**src/rtl/ai_vector_core.sv**
```systemverilog
`default_nettype none
// ============================================================================
// Module   : ai_vector_core
// Brief    : LANES-wide signed vector core (bias-add, bias-add+ReLU, lane
//            accumulate) with valid/ready on both sides and a 2-stage pipe.
// Revision : 1.0  initial release
// ============================================================================
module ai_vector_core #(
  parameter int DATA_WIDTH = 32,
  parameter int LANES      = 4,
  parameter int ACC_WIDTH  = 48
) (
  input  logic                        clk,
  input  logic                        reset_n,
  input  logic                        in_valid,
  output logic                        in_ready,
  input  logic [LANES*DATA_WIDTH-1:0] in_data,
  input  logic                        in_last,
  input  logic [1:0]                  mode,
  input  logic [DATA_WIDTH-1:0]       bias,
  output logic                        out_valid,
  input  logic                        out_ready,
  output logic [LANES*DATA_WIDTH-1:0] out_data,
  output logic                        out_last,
  output logic                        out_sat,
  output logic                        busy
);
  localparam logic [1:0] MODE_RELU = 2'd1;
  localparam logic [1:0] MODE_ACC  = 2'd2;
  localparam int         EXT       = ACC_WIDTH - DATA_WIDTH;

  typedef enum logic [0:0] {ST_IDLE = 1'b0, ST_RUN = 1'b1} state_t;

  function automatic logic [ACC_WIDTH-1:0] sext(input logic [DATA_WIDTH-1:0] x);
    return {{EXT{x[DATA_WIDTH-1]}}, x};
  endfunction

  // Returns {clipped flag, lane}; the value fits when all bits above the sign agree.
  function automatic logic [DATA_WIDTH:0] clip(input logic [ACC_WIDTH-1:0] v, input logic relu);
    logic [DATA_WIDTH-1:0] r;
    logic                  fits;
    fits = (&v[ACC_WIDTH-1:DATA_WIDTH-1]) || !(|v[ACC_WIDTH-1:DATA_WIDTH-1]);
    if (fits)                r = v[DATA_WIDTH-1:0];
    else if (v[ACC_WIDTH-1]) r = {1'b1, {(DATA_WIDTH-1){1'b0}}};
    else                     r = {1'b0, {(DATA_WIDTH-1){1'b1}}};
    if (relu && r[DATA_WIDTH-1]) r = '0;
    return {!fits, r};
  endfunction

  state_t                      state_q, state_d;
  logic                        rdy_q;
  logic [1:0]                  mode_q, mode_d;
  logic [DATA_WIDTH-1:0]       bias_q, bias_d;
  logic [LANES*ACC_WIDTH-1:0]  acc_q, acc_d;
  logic                        s1_valid_q, s1_valid_d, s1_last_q, s1_last_d, s1_relu_q, s1_relu_d;
  logic [LANES*ACC_WIDTH-1:0]  s1_val_q, s1_val_d;
  logic                        s2_valid_q, s2_valid_d, s2_last_q, s2_last_d, s2_sat_q, s2_sat_d;
  logic [LANES*DATA_WIDTH-1:0] s2_data_q, s2_data_d;

  logic                        s1_advance, in_fire, produce, is_acc;
  logic [1:0]                  mode_eff;
  logic [DATA_WIDTH-1:0]       bias_eff;
  logic [LANES*ACC_WIDTH-1:0]  acc_sum, lane_res;
  logic [DATA_WIDTH:0]         clipped;

  // mode/bias come straight from the ports on a packet's first beat, else from the latch
  always_comb begin
    s1_advance = !s2_valid_q || out_ready;
    in_ready   = rdy_q && (!s1_valid_q || s1_advance);
    in_fire    = in_valid && in_ready;
    mode_eff   = (state_q == ST_IDLE) ? mode : mode_q;
    bias_eff   = (state_q == ST_IDLE) ? bias : bias_q;
    is_acc     = (mode_eff == MODE_ACC);
    produce    = in_fire && (!is_acc || in_last);
  end

  always_comb begin
    acc_sum  = '0;
    lane_res = '0;
    for (int i = 0; i < LANES; i++) begin
      acc_sum[i*ACC_WIDTH +: ACC_WIDTH] =
        ((state_q == ST_IDLE) ? {ACC_WIDTH{1'b0}} : acc_q[i*ACC_WIDTH +: ACC_WIDTH])
        + sext(in_data[i*DATA_WIDTH +: DATA_WIDTH]);
      lane_res[i*ACC_WIDTH +: ACC_WIDTH] = is_acc ? acc_sum[i*ACC_WIDTH +: ACC_WIDTH]
        : sext(in_data[i*DATA_WIDTH +: DATA_WIDTH]) + sext(bias_eff);
    end
  end

  always_comb begin
    state_d = state_q;
    mode_d  = mode_q;
    bias_d  = bias_q;
    acc_d   = acc_q;
    if (in_fire) begin
      state_d = in_last ? ST_IDLE : ST_RUN;
      if (state_q == ST_IDLE) begin
        mode_d = mode;
        bias_d = bias;
      end
      if (is_acc) acc_d = in_last ? '0 : acc_sum;
    end
  end

  // Stage 1 holds the wide (unclipped) result; stage 2 clips and drives the outputs.
  always_comb begin
    s1_valid_d = s1_valid_q;
    s1_last_d  = s1_last_q;
    s1_relu_d  = s1_relu_q;
    s1_val_d   = s1_val_q;
    if (!s1_valid_q || s1_advance) begin
      s1_valid_d = produce;
      if (produce) begin
        s1_last_d = in_last;
        s1_relu_d = (mode_eff == MODE_RELU);
        s1_val_d  = lane_res;
      end
    end
  end

  always_comb begin
    s2_valid_d = s2_valid_q;
    s2_last_d  = s2_last_q;
    s2_sat_d   = s2_sat_q;
    s2_data_d  = s2_data_q;
    clipped    = '0;
    if (s1_advance) begin
      s2_valid_d = s1_valid_q;
      if (s1_valid_q) begin
        s2_last_d = s1_last_q;
        s2_sat_d  = 1'b0;
        for (int i = 0; i < LANES; i++) begin
          clipped = clip(s1_val_q[i*ACC_WIDTH +: ACC_WIDTH], s1_relu_q);
          s2_data_d[i*DATA_WIDTH +: DATA_WIDTH] = clipped[DATA_WIDTH-1:0];
          s2_sat_d = s2_sat_d | clipped[DATA_WIDTH];
        end
      end
    end
  end

  always_ff @(posedge clk or negedge reset_n) begin
    if (!reset_n) begin
      state_q    <= ST_IDLE;
      rdy_q      <= 1'b0;
      mode_q     <= '0;
      bias_q     <= '0;
      acc_q      <= '0;
      s1_valid_q <= 1'b0;
      s1_last_q  <= 1'b0;
      s1_relu_q  <= 1'b0;
      s1_val_q   <= '0;
      s2_valid_q <= 1'b0;
      s2_last_q  <= 1'b0;
      s2_sat_q   <= 1'b0;
      s2_data_q  <= '0;
    end else begin
      state_q    <= state_d;
      rdy_q      <= 1'b1;
      mode_q     <= mode_d;
      bias_q     <= bias_d;
      acc_q      <= acc_d;
      s1_valid_q <= s1_valid_d;
      s1_last_q  <= s1_last_d;
      s1_relu_q  <= s1_relu_d;
      s1_val_q   <= s1_val_d;
      s2_valid_q <= s2_valid_d;
      s2_last_q  <= s2_last_d;
      s2_sat_q   <= s2_sat_d;
      s2_data_q  <= s2_data_d;
    end
  end

  assign out_valid = s2_valid_q;
  assign out_data  = s2_data_q;
  assign out_last  = s2_last_q;
  assign out_sat   = s2_sat_q;
  assign busy      = (state_q == ST_RUN) || s1_valid_q || s2_valid_q;

endmodule
`default_nettype wire

```
**config.mk**
```make
export PLATFORM = ihp-sg13g2
export DESIGN_NAME = ai_vector_core
export DESIGN_NICKNAME = d
export VERILOG_FILES = /design/src/rtl/ai_vector_core.sv
export SDC_FILE = /design/constraint.sdc
export NUM_CORES = 2
export LEC_CHECK = 0
export ABC_AREA = 1
export BUFFER_PORTS_ARGS = -buffer_cell sg13g2_buf_2
export CAP_MARGIN = 30
export CORE_UTILIZATION = 60
export DETAILED_ROUTE_END_ITERATION = 10
export PLACE_DENSITY = 0.89
export SYNTH_ARGS = -nofsm -noshare
export SYNTH_HDL_FRONTEND = slang
export SYNTH_SLANG_ARGS = --single-unit
```
**constraint.sdc**
```tcl
create_clock -name clk -period 4.3 [get_ports clk]
set_input_delay 0.86 -clock clk [delete_from_list [all_inputs] [get_ports clk]]
set_output_delay 0.86 -clock clk [all_outputs]
set_load 0.005 [all_outputs]
```
# After elaboration in Yosys (flattened, before gate mapping)
# Cells that the tools add are included.
# totals
reg_bits	554
input_bits	167
wordCells	96
# op_classes
n_addsub	8
eq_ne	2
n_mux	32
bitwise_logic	3
reduce_logical	38
# ops
operator	count
32-bit two-way mux	21
48-bit two-way mux	8
48-bit adder	4
192-bit two-way mux	1
32-bit by 32-bit adder with 33-bit output	4
17-bit AND reduction	4
17-bit OR reduction	4
1-bit logical NOT	11
1-bit logical OR	9
1-bit logical AND	7
2-bit AND reduction	3
1-bit OR	3
2-bit by 1-bit == test with 1-bit output (second input constant)	1
2-bit == test (second input constant)	1
2-bit two-way mux	1
1-bit two-way mux	1

# Longest topological paths before layout
# logic_depth
ltp_word	8
depth_mapped	43
mapped_depth_nobuf	41

# Worst setup path before layout
# OpenSTA, ideal clock, no wires.
# synth_timing
path_kind	input -> register
from	input bias[0]
to	register s1_val_q[181]
setup_ns	0.119
arrival_ns	3.332
required_ns	4.181
path_slack_ns	0.849
stages	39
path_buffers	3
cell_sequence	nand2_2 > and2_2 > buf_16 > nor2_2 > a21oi_2 > nand2_2 > nand3_1 > nand2b_2 > nand2_2 > nand2_2 > nand3_1 > nand2_2 > nand3_1 > nand2_2 > nand3_1 > nand2_2 > nand3_1 > nand2_2 > [3 not listed] > nand2_2 > nand2_2 > nand2_2 > nand3_1 > nand2_2 > nand3_1 > nand2_2 > nand3_1 > nand2_2 > nand2_2 > nand2_2 > nand2_2 > nand2_1 > nand2_2 > buf_8 > buf_16 > nor2_2 > nor2_1
# synth_via
elab_chain_len	3
# synth_rtl
element	line_no	text
start, declared	20	input logic [DATA_WIDTH-1:0] bias,
32-bit two-way mux	-	
32-bit by 32-bit adder with 33-bit output	85	: sext(in_data[i*DATA_WIDTH +: DATA_WIDTH]) + sext(bias_eff);
48-bit two-way mux	84	lane_res[i*ACC_WIDTH +: ACC_WIDTH] = is_acc ? acc_sum[i*ACC_WIDTH +: ACC_WIDTH]
end signal, assigned	164	s1_val_q <= s1_val_d;
end, declared	56	logic [LANES*ACC_WIDTH-1:0] s1_val_q, s1_val_d;
# No other way between the ends.
# A chain may end at the register's enable or synchronous reset.

# Worst setup path in the final report
# layout_timing
from	input bias[3]
to	register s1_val_q[44]
# The elaborated chain is that of the path after synthesis.

==> impl_results.md <==
- Outcome: finished with violations
- Failing checks: max-fanout violations
- Clock Tree Root: buf_16
- Final TNS setup: 0 ns
- Synthesized area: 74,300 µm²
- Post-route cell area: 80,300 µm²
- Diode count: 0
- Die height: 387 µm
- Core area: 122,000 µm²
- H-Tree Depth: 4
- Detailed Place HPWL: 154,000 µm
- Register area share after synthesis: 36.5%
- Hold Buf Count CTS: 0
- Dominant synthesized flop cell: dfrbpq_1
- Unrepaired setup endpoints after global routing: false
- Drt via density: 6.79
- Post-route ant nets: 0
- Clock buffer depth: 3
- CP Class: input pin to flop
- Avg WL per Cell: 29.4 µm
- Area growth syn-to-layout: 8.05%
- Number of antenna violations at the first check in global routing: 0
- Clk sink count: 554
- Max Cap Viol: 0
- Crit Path Max Fanout: 6
- R2R depth: 38
- Ratio of cells with drive above 1 in the final layout: 10.5%
- Area share of the largest cell type after synthesis: 36.5%
- Final Setup Violations: 0
- #FFs+latches synth: 554
- Vias in the first global route: 40,582
- PnR worst setup slack: 0.287 ns
- Taps Inserted: 0
- WHS: 0.289 ns
- Routed wire length: 190,000 µm
- Post-Place Worst Slack: 0.0718 ns
- Reg clk slew, reported paths: 0.03 ns
- Pwr per Cell Area: 267 nW/µm²
- First DRT Iteration DRCs: 3,784
- Max Fclk: 0.249 GHz
- All-Layer GR Usage: 16.0%
- Router iterations before antenna repair: 5
- Nets: 6,621
- Worst path max stage delay: 0.23 ns
- Dpl cell area: 75,800 µm²
- Max-fanout violation count: 1
- Final cycle utilization of the critical path: 93.3%
- Leak: 3140 nW
- Largest net degree at the start of global routing: 17
- Post-route insts no fill: 6,463
- WP data required: 4.51 ns
- Post-synth cell types: 42
- Final number of hold-violating endpoints: 0
- Post-CTS sizing: 0
- Via Count: 43,857
- GRT overflow: 0
- Yosys top cell by area: dfrbpq_1
- Slew Viols, Final: 0
- Placer Congestion: 0.556
- Num CTS Buffers: 87
- Most frequent cells in the layout: nand2_1, inv_1, nor2_1, a21oi_1, dfrbpq_1
- Slowest cell on the critical path: a21oi_2
- Remaining DRCs: 0
- WHS Path Cells: 2
- Syn Inst Count: 5,957
- Worst min path class: flop to flop
- Post-CTS Setup Inserts: 0
- Max IR drop VDD: 6.59 mV
- Input/output buffers: 299
- Synth top area cells: dfrbpq_1, nand2_1, a21oi_1, nor2_1, inv_1
- Clk_skew: 0.0163 ns
- TritonCTS clock tree: done
- CP endpoint kind: flop
- First-pass GRT wire length: 285,000 µm
- Slew Limit Headroom: 71.5%
- Clock latency on the worst-skew pair: 0.34 ns
- Crit path arrival time: 4.23 ns
- Die area: 150,000 µm²
- Effective utilization at floorplan: 60.8%
- Layout fillers: 6,031
- Yosys warnings: 1
- Most common cell after layout, fill and taps aside: nand2_1
- I/O pin total: 300
- Net Count, Synth: 6,124
- Final min period: 4.01 ns
- Site Rows: 92
- Dpl cells: 6,365
- Post-Syn Area per Cell: 12.5 µm²
- Least-Margin Pin Slew: 0.715 ns
- Chip width: 387 µm
- Crit start category: input pin
- CP dominant cell by count: nand2_2
-- state kept, by name (all words and copies together), names as in the netlist --
| register | flops |
|---|---|
| acc_q | 192 |
| bias_q | 32 |
| mode_q | 2 |
| out_data | 128 |
| out_last | 1 |
| out_sat | 1 |
| out_valid | 1 |
| rdy_q | 1 |
| s1_last_q | 1 |
| s1_relu_q | 1 |
| s1_val_q | 192 |
| s1_valid_q | 1 |
| state_q | 1 |
-- worst paths after layout --
check / from / slack, ns / end
setup / recovery: bias[3] / 0.29 / s1_val_q[44]
hold / removal: acc_q[184] / 0.29 / acc_q[184]
setup reg to reg: state_q / 0.32 / s1_val_q[44]
hold reg to reg: acc_q[184] / 0.29 / acc_q[184]
max in group asynchronous: reset_n / 2.22 / out_data[62]
min in group asynchronous: reset_n / 0.81 / acc_q[123]
-- cell usage after synthesis, types with 2 or more instances --
cell / count
a21o_1: 70
buf_16: 27
buf_8: 39
a22oi_1: 223
nor3_2: 3
nand3_1: 408
nand4_1: 20
and3_1: 15
nor3_1: 130
a21oi_1: 564
dfrbpq_1: 554
buf_4: 31
nand2_2: 184
buf_2: 56
inv_1: 847
a221oi_1: 11
nand2b_1: 84
mux2_1: 14
xnor2_1: 117
nor2_2: 13
nand2b_2: 21
nor2b_2: 11
inv_8: 2
nand3b_1: 67
o21ai_1: 491
xor2_1: 27
and2_1: 56
nor2_1: 680
nor2b_1: 75
inv_2: 19
and4_1: 2
nand2_1: 854
nor4_1: 21
a21oi_2: 13
buf_1: 201
-- cells by family after synthesis --
family,Yosys count,synth area share (%)
simple gates,2647,29.8
mux,14,0.342
xor+xnor,144,2.81
other cells,1,0.00977
flops,554,36.5
buf+inv,1225,12.7
compound gates,1372,17.8
-- worst max-delay path: cells and delay by family --
kind | cells | cell delay (ns)
AND/OR/NAND/NOR | 32 | 2.86
AO/OA/AOI/OAI | 1 | 0.23
buffers and inverters | 3 | 0.28
-- metrics by stage --
stage | util [%] | total power [W]
floorplan | - | 0.0144
global placement | 62.0 | 0.0160
detailed placement | 62.0 | 0.0162
CTS | 65.7 | 0.0213
global route | 65.7 | 0.0223
finish | 65.7 | 0.0214
-- report_power, final --
group,internal [W],switching [W]
logic,0.00213,0.00378
clock network,0.00331,0.00168
registers,0.00970,0.000837
-- cell type report --
cell class                      instances  area, µm²  share of cell area [%]
Inverter                              870       4830                    6.02
Multi-Input combinational cell       4177      37700                    47.0
Timing Repair Buffer                  763       6110                    7.61
Sequential cell                       554      27100                    33.8
Clock buffer                           98       4450                    5.54
Tie cell                                1       7.26                 0.00904
-- metal layers --
metal	share of wire (%)	global-route usage, %	routed length (µm)	vias to the layer above
Metal4	11	1.85	21300	97
Metal2	45	38.7	86300	20084
Metal3	43	24.8	81500	2931
Metal5	0.56	0.126	1060	-
Metal1	-	-	-	20745
(Power assumes the default switching activity.)
